`config.mk`:
```
export PLATFORM = asap7
export DESIGN_NAME = fetch
export DESIGN_NICKNAME = d
export VERILOG_FILES = /design/src/rtl/rv32i_types.sv /design/src/rtl/fetch_pc_reg.sv /design/src/rtl/fetch.sv
export SDC_FILE = /design/constraint.sdc
export NUM_CORES = 1
export LEC_CHECK = 0
export BUFFER_PORTS_ARGS = -buffer_cell BUFx2_ASAP7_75t_R
export CORE_MARGIN = 1
export CORE_UTILIZATION = 30
export CORNER = TC
export DETAILED_ROUTE_END_ITERATION = 12
export PLACE_DENSITY = 0.46
export RECOVER_POWER = 25
export SLEW_MARGIN = 20
export SYNTH_ARGS = -nofsm -noshare
export SYNTH_HDL_FRONTEND = slang
export SYNTH_SLANG_ARGS = --single-unit
export TNS_END_PERCENT = 5
```
`constraint.sdc`:
```
# times in ps, capacitances in fF
create_clock -name clk -period 770 [get_ports clk]
set_clock_uncertainty 20 [all_clocks]
set_input_delay 154 -clock clk [delete_from_list [all_inputs] [get_ports clk]]
set_output_delay 154 -clock clk [all_outputs]
set_load 0.5 [all_outputs]
```
`src/rtl/rv32i_types.sv`:
```
// rtl/rv32i_types.sv - shared fetch-stage types and constants
// Contents:
//   fetch_state_t : fetch FSM states IDLE/FETCH/HOLD/DISCARD
//   NOP_INSTR     : addi x0,x0,0, the idle value of the decode instruction register
//   fetch_regs_t  : {valid, pc, instr} bundle used for the hold buffer
//   align_pc      : clears the low two bits of a target address
package rv32i_types;

  typedef enum logic [1:0] {
    IDLE    = 2'd0,
    FETCH   = 2'd1,
    HOLD    = 2'd2,
    DISCARD = 2'd3
  } fetch_state_t;

  localparam logic [31:0] NOP_INSTR = 32'h0000_0013;

  typedef struct packed {
    logic        valid;
    logic [31:0] pc;
    logic [31:0] instr;
  } fetch_regs_t;

  function automatic logic [31:0] align_pc(input logic [31:0] addr);
    return {addr[31:2], 2'b00};
  endfunction

endpackage

```
`src/rtl/fetch_pc_reg.sv`:
```
// rtl/fetch_pc_reg.sv - load-enabled register holding the fetch PC
// Ports:
//   clk, rst_n : clock, asynchronous active-low reset (resets to RESET_VAL)
//   load       : capture d on the next rising edge
//   d, q       : next value in, current value out
module fetch_pc_reg #(
  parameter int          WIDTH     = 32,
  parameter logic [31:0] RESET_VAL = 32'h0000_0060
) (
  input  logic             clk,
  input  logic             rst_n,
  input  logic             load,
  input  logic [WIDTH-1:0] d,
  output logic [WIDTH-1:0] q
);

  always_ff @(posedge clk or negedge rst_n) begin
    if (!rst_n) begin
      q <= RESET_VAL[WIDTH-1:0];
    end else if (load) begin
      q <= d;
    end
  end

endmodule

```
`src/rtl/fetch.sv`:
```
// rtl/fetch.sv - instruction fetch stage with stall hold buffer and redirect squash
// Ports:
//   clk, rst_n                       : clock, asynchronous active-low reset
//   imem_address, imem_read          : word address (= fetch PC) and read request
//   imem_rdata, imem_resp            : returned word, one-cycle completion strobe
//   stall                            : decode cannot accept, output registers hold
//   redirect, redirect_pc            : taken branch/jump and its target
//   out_valid, out_pc, out_instr     : registered instruction handed to decode
module fetch
  import rv32i_types::*;
#(
  parameter logic [31:0] RESET_PC = 32'h0000_0060
) (
  input  logic        clk,
  input  logic        rst_n,
  output logic [31:0] imem_address,
  output logic        imem_read,
  input  logic [31:0] imem_rdata,
  input  logic        imem_resp,
  input  logic        stall,
  input  logic        redirect,
  input  logic [31:0] redirect_pc,
  output logic        out_valid,
  output logic [31:0] out_pc,
  output logic [31:0] out_instr
);

  fetch_state_t state;
  fetch_regs_t  hold_buf;
  logic [31:0]  pending_pc;
  logic [31:0]  pc;
  logic [31:0]  pc_d;
  logic         pc_load;
  logic [31:0]  target;

  assign target       = align_pc(redirect_pc);
  assign imem_address = pc;
  assign imem_read    = (state == FETCH) || (state == DISCARD);

  fetch_pc_reg #(
    .WIDTH     (32),
    .RESET_VAL (RESET_PC)
  ) u_pc_reg (
    .clk   (clk),
    .rst_n (rst_n),
    .load  (pc_load),
    .d     (pc_d),
    .q     (pc)
  );

  // Next PC. A redirect in FETCH without a response must leave the address
  // alone: the outstanding read is still owned by memory until it responds.
  always_comb begin
    pc_load = 1'b0;
    pc_d    = pc + 32'd4;
    case (state)
      IDLE: begin
        if (redirect) begin
          pc_load = 1'b1;
          pc_d    = target;
        end
      end
      FETCH: begin
        if (redirect) begin
          if (imem_resp) begin
            pc_load = 1'b1;
            pc_d    = target;
          end
        end else if (imem_resp) begin
          pc_load = 1'b1;
        end
      end
      HOLD: begin
        if (redirect) begin
          pc_load = 1'b1;
          pc_d    = target;
        end
      end
      DISCARD: begin
        if (imem_resp) begin
          pc_load = 1'b1;
          pc_d    = redirect ? target : pending_pc;
        end
      end
      default: ;
    endcase
  end

  always_ff @(posedge clk or negedge rst_n) begin
    if (!rst_n) begin
      state      <= IDLE;
      hold_buf   <= '0;
      pending_pc <= '0;
      out_valid  <= 1'b0;
      out_pc     <= '0;
      out_instr  <= NOP_INSTR;
    end else begin
      case (state)
        IDLE: begin
          state <= FETCH;
          if (redirect || !stall) out_valid <= 1'b0;
        end
        FETCH: begin
          if (redirect) begin
            out_valid <= 1'b0;
            if (!imem_resp) begin
              pending_pc <= target;
              state      <= DISCARD;
            end
          end else if (imem_resp) begin
            if (stall) begin
              hold_buf <= '{valid: 1'b1, pc: pc, instr: imem_rdata};
              state    <= HOLD;
            end else begin
              out_valid <= 1'b1;
              out_pc    <= pc;
              out_instr <= imem_rdata;
            end
          end else if (!stall) begin
            out_valid <= 1'b0;
          end
        end
        HOLD: begin
          if (redirect) begin
            out_valid <= 1'b0;
            hold_buf  <= '0;
            state     <= FETCH;
          end else if (!stall) begin
            out_valid <= hold_buf.valid;
            out_pc    <= hold_buf.pc;
            out_instr <= hold_buf.instr;
            hold_buf  <= '0;
            state     <= FETCH;
          end
        end
        DISCARD: begin
          if (redirect || !stall) out_valid <= 1'b0;
          if (imem_resp) begin
            pending_pc <= '0;
            state      <= FETCH;
          end else if (redirect) begin
            pending_pc <= target;
          end
        end
        default: state <= IDLE;
      endcase
    end
  end

endmodule

```
* Word-level counts from Yosys, hierarchy flattened *
Cells that the tools add are included.

storage, ports and cells
  bits of input ports = 69
  register bits = 196
  word-level logic and storage cells = 89
  output and inout bits = 98

operators by class
  multiplexer cells = 47
  reduce and logical (&&, ||, !) cells = 14
  $add $sub $neg = 1
  equal/unequal tests = 18

operators by type and width
  kind                     count
  $mux W32                 18
  $mux W65                 5
  $pmux W32 S2             3
  $pmux W65 S2             1
  $pmux W32 S3             1
  $add A32 B3 Y32 const B  1
  $ne A2 B2 Y1 const B     9
  $ne A3 B3 Y1 const B     5
  $mux W2                  7
  $reduce_and A5 Y1        2
  $mux W1                  9
  $pmux W2 S4              1
  $reduce_and A3 Y1        2
  $reduce_and A6 Y1        1
  $reduce_or A2 Y1         3
  $eq A2 B2 Y1 const B     2
  $reduce_bool A2 Y1       2
  $pmux W1 S3              1
  $eq A2 B1 Y1 const B     1
  $logic_not A2 Y1         1
  $logic_or A1 B1 Y1       2
  $ne A2 B1 Y1 const B     1
  $pmux W1 S2              1
  $logic_not A1 Y1         1

* Depth between registers and ports, before layout *
Gate-level depths: netlist (run 1).

  depth in word-level cells = 4
  mapped depth = 7
  depth with buffers taken out = 5

* By module *
Synthesis (run 1) repeated with hierarchy kept, for this count alone.

unflattened totals
  cell total of the unflattened synthesis = 1148
  area, all modules = 166.693 µm²

modules (own cells, without submodules)
  module        cells each  seq. area each (µm²)  area an instance (µm²)  instances
  fetch         1012        62.169                145.800                 1
  fetch_pc_reg  136         12.131                20.893                  1

* Worst setup path before layout (run 1) *
No wires, ideal clock.

  path kind = input -> register
  start = input imem_resp
  end = register u_pc_reg.q[24]
  stages = 7
  path buffers = 2
  data required time = 727.2 ps
  setup slack = 365.0 ps
  arrival time = 362.2 ps
  setup time = 22.8 ps
  path through = BUFx2 INVx1 OR4x1 BUFx2 AO221x1 OA211x2 AOI21x1

between the ends
  cells in the longest elaborated chain, start to end = 3
  elaborated cells between the ends (all ways) = 6
  classes of those cells = 6 x mux

ends and longest elaborated chain
  what                  line                source
  from (decl)           fetch.sv:19         input logic imem_resp,
  $mux W32              fetch.sv:65         if (imem_resp) begin
  $mux W32              fetch.sv:64         if (redirect) begin
  $pmux W32 S3          fetch.sv:56         case (state)
  to (signal assigned)  fetch_pc_reg.sv:19  q <= RESET_VAL[WIDTH-1:0];
  to (decl)             fetch_pc_reg.sv:14  output logic [WIDTH-1:0] q

Parallel ways exist; a longest one is shown, timed or not.
A chain may end at the register's enable or synchronous reset.

* Worst setup path in the final report (run 1) *
  start = input redirect
  end = register hold_buf[5] (netlist bit)

between the ends
  cells in the longest elaborated chain, start to end = 2
  elaborated cells between the ends (all ways) = 5
  classes of those cells = 2 x eq/ne; 2 x mux; 1 x reduce/logical

ends and longest elaborated chain
  what                                                                       line          source
  from (decl)                                                                fetch.sv:21   input logic redirect,
  $ne A3 B3 Y1 (no source line), or another cell as far along                --
  $reduce_and A5 Y1 (no source line) / $pmux W65 S2 (equally long branches)  --
  to (signal assigned)                                                       fetch.sv:112  hold_buf <= '{valid: 1'b1, pc: pc, instr: imem_rdata};
  to (decl)                                                                  fetch.sv:29   fetch_regs_t hold_buf;

Parallel ways exist; a longest one is shown, timed or not.

==> results.toml, run 1 <==
[worst_setup_path]
r2r_start = "state[1]"
crit_path_start_kind = "input pin"
arrival_ps = 578
startpoint = "redirect"
worst_setup_path_end_kind = "flip-flop"
criticalPathCategory = "input pin to flip-flop"
required_ps = 819
critPathMaxFanout = 64

[clock_network]
cts_num_sinks = 196
cts_hold_buf = 0
postCtsSetupBuffers = 0
cts_tree = "done"
clockRootBuffer = "BUFx8"
cts.repair.resized = 0
clk_path_buf_depth = 2
clkTransAtPathRegs_ps = 14
clock_latency_ps = 84
numCtsBuffers = 17
cts_max_level = 4

[placement]
place_worst_setup_slack_ps = 174
place.gp.congestion = 0.535
hpwl_mm = 2.49
numPortBuffers = 164
dp.cells = 1467

[route]
wl_per_cell_um = 2.61
drt_iter0_markers = 290
drtPass1Iterations = 4
antenna_left = 0
drc = 0
wl_mm = 3.91
drt-vias-per-instance = 7.25
vias = 10900

[cells_and_area]
fin_cells = 1502
final_core_util = 0.360
areaGrowthSynthToFinish_pct = 18.7
diodes = 0
drive_above_1_share = 0.280
layout_commonest_cell = "INVx1"
fill_cells = 2447
final_nets = 1394
most-common-layout-cells = "197 x INVx1, 196 x DFFASRHQNx1, 196 x TIEHIx1"

[synth]
ys_ff_latch = 196
ys_types = 31
synth_xor_area_frac = 0
yosys_warnings = 1
synth_comb_area_leader = "compound AO/OA/AOI/OAI gates"
syn_area_per_cell_um2 = 0.148
syn_area_um2 = 150
synth_seq_area_share = 0.496
syn-instance-count = 1010
synth_fa_ha_area_frac = 0
synth_compound_area_frac = 0.326
yosys.area_share.simple = 0.0821

[grt]
grt_pass1_wl_mm = 5.86
grt_max_degree = 100
grt_usage = 0.0811
grt.overflow.total = 0
first_global_vias = 9756

[hold_path]
min_from = "out_instr[30]"
hp-class = "flip-flop to flip-flop"

[sta]
setup_violations = 0
worstMarginPinSlew_ps = 271
rsz0062_at_grt = "no"
max_freq_mhz = 1890
fin_ws_ps = 240
slew_headroom = 0.154
slew_viol_final = 0
finalSetupTns_ps = 0
layout_min_cycle_time_ps = 530
timing.final.crit_share = 0.688
hold_viol = 0

[floorplanning]
rows = 82
io_pins = 167
die_w_um = 24.3
core_area_um2 = 494
die_y_um = 24.3
dieArea_um2 = 592
start_util = 0.303

[status]
status = "finished, final reports clean"

[pwr]
power_uw = 961
vdd_drop_max_uv = 1830
powerDensity_mw_per_mm2 = 5410
p_leak_nw = 113

[flow_run]
max-cap-violations = 0
metal layers:
| layer | wire, um | share of wire | vias up | track usage |
|---|---|---|---|---|
| M1 | - | - | 3954 | - |
| M5 | 82 | 0.021 | 0 | 0.0162 |
| M2 | 1660 | 0.42 | 6286 | 0.196 |
| M4 | 318 | 0.081 | 95 | 0.0305 |
| M3 | 1850 | 0.47 | 560 | 0.155 |
| M6 | 0 | 0 | 0 | 0 |
| M7 | 0 | 0 | - | 0 |
synthesized netlist by cell type:
library cell	count	area, um2
OR3x1	18	1.57
INVx1	197	8.62
OAI22x1	38	5.54
AOI22x1	9	1.31
TIEHIx1	1	0.0437
OA211x2	77	8.98
BUFx6f	1	0.146
BUFx2	75	5.47
DFFASRHQNx1	196	74.3
NOR3x1	4	0.642
AOI211x1	2	0.350
OAI21x1	9	1.05
OR4x1	13	1.33
OR5x1	5	0.583
OR2x2	19	1.66
AO32x1	9	1.05
AND2x2	8	0.700
AO221x1	6	0.875
OA21x2	17	1.74
OA33x2	1	0.146
NOR2x1	11	0.962
AND3x1	3	0.262
OA222x2	4	0.700
OA22x2	38	5.54
AOI21x1	44	5.13
AND4x1	1	0.102
NAND2x1	50	4.37
AO22x1	64	8.40
OR3x2	1	0.102
AOI221x1	2	0.408
AO21x1	87	7.61
area by class of cell:
cell class	instances	area, um2	share of cell area
sequential	196	74.3	0.418
multi-input combinational	540	61.1	0.344
timing repair buffer	177	13.4	0.0752
inverter	197	8.62	0.0485
tie	196	8.57	0.0482
clock buffer	26	6.40	0.0360
tap	164	4.78	0.0269
clock inverter	6	0.525	0.00295
flip-flops by register name, summed over array words and instances (netlist names):
name	count
pending_pc	32
u_pc_reg.q	32
out_valid	1
out_instr	32
out_pc	32
state	2
hold_buf	65
worst paths after layout:
path | to | slack [ps] | cells after the start
worst max register to register | out_pc[19] | 300 | 6
worst min-delay path | out_instr[30] | 37 | 1
min in group asynchronous | out_instr[24] | 81 | 1
worst min register to register | out_instr[30] | 37 | 1
max in group asynchronous | hold_buf[53] | 354 | 3
worst max-delay path | hold_buf[5] | 240 | 6
per-stage QoR:
stage	hold WS, ps	cell area (um2)
final	36.8	178
after global routing	38.4	178
after detailed placement	37.8	171
after floorplan	35.4	158
after CTS	37.5	177
after global placement	37.8	171
report_power, final:
| group | switching (mW) | internal [mW] | total (mW) |
|---|---|---|---|
| Combinational | 0.131 | 0.124 | 0.255 |
| Sequential | 0.0507 | 0.355 | 0.406 |
| Clock | 0.125 | 0.175 | 0.300 |
| Total | 0.306 | 0.655 | 0.961 |
critical path, stage by stage:
cell and delay, ps:
BUFx2 75, INVx1 108, NAND2x1 65, AOI21x1 17
BUFx3 60, AO22x1 53
kinds of logic after synthesis:
group,after synthesis
DFF,196
buffers and inverters,273
other,1
and+or+nand+nor,133
AOI/OAI and AO/OA,407
Power figures use the tool's default switching activity.
==> run 2, diff against run 1 <==
Settings changed: ABC_AREA set to 1, PLACE_DENSITY 0.46 to 0.47.
Clock period 770 ps to 430 ps, I/O delays scaled along.
==> results.toml, run 2 <==
[clock_network]
clockRootBuffer = "BUFx8"
cts_max_level = 4
clock_latency_ps = 89
numCtsBuffers = 17
clkTransAtPathRegs_ps = 15
postCtsSetupBuffers = 0
cts_hold_buf = 1
cts_tree = "done"
cts_num_sinks = 196
clk_path_buf_depth = 2
cts.repair.resized = 0

[worst_setup_path]
crit_path_start_kind = "flip-flop"
critPathMaxFanout = 65
path_cells = "INVx4, NAND2x2, NOR2x2, NAND2x1, OA21x2, BUFx6f, AO22x2"
cp.buffers_inverters = 2
required_ps = 474
startpoint = "state[0]"
crit_path_top_delay_cell = "DFFASRHQNx1"
critical_path.top_delay_family = "simple AND/OR/NAND/NOR gates"
worst_setup_path_end_kind = "flip-flop"
arrival_ps = 424
criticalPathCategory = "flip-flop to flip-flop"
r2r_start = "state[0]"
crit_path_max_incr_delay_ps = 90

[synth]
ys_types = 37
synth_top_cell_area_share = 0.438
ys.flop_type = "DFFASRHQNx1"
synthArstFlopShare = 1.00
synth.most_common_cell = "AO21x1"
synth_top_cell_by_area = "DFFASRHQNx1"
synth.area.top_cells = "DFFASRHQNx1 44%, AO21x1 13%, NOR2x1 11%"
ys_ff_latch = 196
syn-instance-count = 1271
syn_area_um2 = 170
ys_top_cells_by_count = "243 x AO21x1, 222 x NOR2x1, 196 x DFFASRHQNx1"
synth_seq_area_share = 0.438
yosys_warnings = 1
syn_area_per_cell_um2 = 0.134

[grt]
grt_max_degree = 67
grt_usage = 0.0764
grt.overflow.total = 0
first_global_vias = 11000
grt_pass1_wl_mm = 6.33

[floorplanning]
dieArea_um2 = 665
io_pins = 167
die_w_um = 25.8
core_area_um2 = 558
die_y_um = 25.8
start_util = 0.304
rows = 87

[sta]
max_freq_mhz = 2630
timing.final.crit_share = 0.883
setup_violations = 0
rsz0062_at_grt = "no"
finalSetupTns_ps = 0
layout_min_cycle_time_ps = 380
hold_viol = 0
worstMarginPinSlew_ps = 352
slew_headroom = -0.100
slew_viol_final = 67

[placement]
place.gp.congestion = 0.566
numPortBuffers = 164
hpwl_mm = 2.97
post_dp_cell_area_um2 = 192
dp.cells = 1755

[cells_and_area]
drive_above_1_share = 0.229
largest_reg_flops = 65
final_nets = 1671
largest-register = "hold_buf"
layout_commonest_cell = "AO21x1"
final_area_um2 = 199
areaGrowthSynthToFinish_pct = 17.4
fin_cells = 1788
diodes = 0
most-common-layout-cells = "243 x AO21x1, 222 x NOR2x1, 196 x DFFASRHQNx1, 196 x TIEHIx1, 177 x INVx1"

[status]
violations = "slew limit"
status = "complete, but fails checks"

[flow_run]
max-cap-violations = 0

[route]
drtPass1Iterations = 4
wl_per_cell_um = 2.34
drc = 0
drt_iter0_markers = 256
drt-vias-per-instance = 6.82
antenna_left = 0
wl_mm = 4.18
vias = 12200

[pwr]
powerDensity_mw_per_mm2 = 13900
vdd_drop_max_uv = 3620
p_leak_nw = 129

[hold_path]
min_from = "redirect_pc[24]"
hp-class = "input pin to flip-flop"
## run 2: cell count changes in the layout (fill, tap and decap cells not counted), moves of 20 or more
cell     previous run  this run
AND2x2              8        75
AO21x1             86       243
AO22x1             64         2
AO32x1              9        29
AOI21x1            44        22
INVx1             197       177
NOR2x1             11       222
OA211x2            77         1
OA22x2             38         0
OAI22x1            38         1
## run 2: power breakdown
part           internal, mW  switching, mW  leakage [nW]  total (mW)
Clock                 0.336          0.229          11.3       0.565
Sequential            0.849          0.201          32.7        1.05
Combinational         0.551          0.605          85.0        1.16
Total                  1.74           1.04           129        2.77
## run 2: cell type report
class | instances | area [um2]
tie | 196 | 8.57
timing repair buffer | 205 | 16.2
clock buffer | 24 | 6.68
tap | 174 | 5.07
clock inverter | 7 | 0.889
sequential | 196 | 74.3
fill | 2860 | 359
inverter | 185 | 8.28
multi-input combinational | 801 | 79.2
## run 2: worst register-to-register path: stages, from the launching register on
cell and delay [ps]:
DFFASRHQNx1 90, INVx4 26, NAND2x2 23, NOR2x2 36, NAND2x1 37, OA21x2 29
BUFx6f 40, AO22x2 63
## run 2: through the flow
stage	utilization	hold slack, ps	setup WS [ps]	total power [mW]
finish	0.357	9.11	50.4	2.77
global route	0.357	2.08	38.2	2.89
CTS	0.357	2.78	57.4	2.80
detailed placement	0.343	38.3	56.1	2.23
global placement	0.343	37.9	54.0	2.22
floorplan	-	36.3	118	1.96
## run 2: worst paths after layout
check	end	slack [ps]	depth (start not counted)
worst min-delay path	u_pc_reg.q[24]	9	3
max in group asynchronous	out_pc[31]	119	3
worst max-delay path	hold_buf[53]	50	7
min in group asynchronous	pending_pc[22]	62	2
worst min register to register	pending_pc[2]	38	1
worst max register to register	hold_buf[53]	50	7
## run 2: metal layers
layer / vias up / GRT usage / wire (um)
M1: 4591 / - / -
M2: 6969 / 0.192 / 1920
M3: 533 / 0.139 / 1890
M4: 104 / 0.0278 / 283
M5: 0 / 0.0171 / 91
M6: 0 / 0 / 0
M7: - / 0 / 0
## run 2: cell families after synthesis
kind of cell | share of synthesized area
buffers and inverters | 0.0955
AND/OR/NAND/NOR | 0.222
other | 0.000258
flip-flops | 0.438
AO/OA/AOI/OAI | 0.243
XOR/XNOR | 0.000945
==> run 3, diff against run 2 <==
Settings changed: CORE_ASPECT_RATIO set to 1.1.
==> results.toml, run 3 (synthesis results as in run 2) <==
[floorplanning]
die_y_um = 26.9
dieArea_um2 = 665
io_pins = 167
start_util = 0.302
rows = 92
core_area_um2 = 562
die_w_um = 24.7

[route]
drt-vias-per-instance = 6.75
wl_mm = 4.15
wl_per_cell_um = 2.32
vias = 12100
antenna_left = 0
drt_iter0_markers = 220
drc = 0
drtPass1Iterations = 4

[worst_setup_path]
crit_path_max_incr_delay_ps = 89
required_ps = 471
rrSetupSlack_ps = 56
r2r_start = "state[0]"
crit_path_end = "hold_buf[4]"
crit_path_start_kind = "flip-flop"
cp.buffers_inverters = 2
critPathMaxFanout = 37
critical_path.top_delay_family = "flip-flops"
rr_worst_depth = 7
arrival_ps = 415
worst_setup_path_end_kind = "flip-flop"
r2r_end = "hold_buf[4]"
path_cells = "INVx4, NAND2x2, NOR2x2, NAND2x1, OA21x2, BUFx3, AO21x1"
path_depth = 7
criticalPathCategory = "flip-flop to flip-flop"
crit_path_top_delay_cell = "DFFASRHQNx1"
startpoint = "state[0]"

[clock_network]
clkTransAtPathRegs_ps = 15
cts.repair.resized = 0
cts_tree = "done"
cts_num_sinks = 196
clk_path_buf_depth = 2
cts_max_level = 4
postCtsSetupBuffers = 0
cts_hold_buf = 1
clock_latency_ps = 86
numCtsBuffers = 17
clockRootBuffer = "BUFx8"

[grt]
grt.overflow.total = 0
first_global_vias = 11000
grt_usage = 0.0765
grt_pass1_wl_mm = 6.37
grt_max_degree = 77

[status]
status = "finished, final reports clean"

[sta]
max_freq_mhz = 2670
timing.final.crit_share = 0.869
layout_min_cycle_time_ps = 374
whs_ps = 7.38
setup_violations = 0
worstMarginPinSlew_ps = 248
finalSetupTns_ps = 0
slew_headroom = 0.225
fin_ws_ps = 56.1
rsz0062_at_grt = "no"
hold_viol = 0
slew_viol_final = 0

[placement]
post_dp_cell_area_um2 = 191
numPortBuffers = 164
hpwl_mm = 2.95
place_worst_setup_slack_ps = 62.4
place.gp.congestion = 0.540

[cells_and_area]
drive_above_1_share = 0.225
areaGrowthSynthToFinish_pct = 17.6
layout_commonest_cell = "AO21x1"
largest_reg_flops = 65
largest-register = "hold_buf"
final_nets = 1663
diodes = 0
most-common-layout-cells = "243 x AO21x1, 222 x NOR2x1, 196 x DFFASRHQNx1, 196 x TIEHIx1, 177 x INVx1"
final_area_um2 = 200

[flow_run]
max-cap-violations = 0

[hold_path]
hp-class = "input pin to flip-flop"

[pwr]
power_mw = 2.76
powerDensity_mw_per_mm2 = 13800
p_leak_nw = 127
vdd_drop_max_uv = 3470
==> run 3: through the flow <==
step                 util  instances
finish              0.355       1791
global route        0.355       1791
CTS                 0.355       1789
detailed placement  0.340       1756
global placement    0.340       1756
floorplan               -       1466
==> run 3: power breakdown <==
| group | internal, mW | switching [mW] |
|---|---|---|
| clock network | 0.295 | 0.258 |
| registers | 0.849 | 0.200 |
| logic | 0.549 | 0.607 |
==> run 3: how the worst min path moves through the flow <==
stage,endpoint,cells after the start,from,slack (ps)
after floorplan,pending_pc[2],1,pending_pc[2],36
after global placement,pending_pc[2],1,pending_pc[2],38
after detailed placement,pending_pc[2],1,pending_pc[2],38
after CTS,hold_buf[31],2,imem_rdata[31],2
after global routing,u_pc_reg.q[10],3,redirect_pc[10],3
final,u_pc_reg.q[15],3,redirect_pc[15],7
==> run 3: cell type report <==
cell class	instances	area, um2
tie	196	8.57
sequential	196	74.3
multi-input combinational	801	79.2
fill	2830	362
timing repair buffer	197	15.6
clock inverter	14	2.86
clock buffer	18	5.48
tap	184	5.37
inverter	185	8.28
==> run 3: metal layers <==
layer / global-route usage / routed length (um) / vias to the layer above
M1: - / - / 4576
M2: 0.192 / 1870 / 6882
M3: 0.139 / 1850 / 532
M4: 0.0287 / 337 / 93
M5: 0.0185 / 89 / 0
M6: 0 / 0 / 0
M7: 0 / 0 / -
==> run 3: tightest hold or removal path: stages <==
cell	delay, ps
BUFx2	17
AOI22x1	12
AOI21x1	11
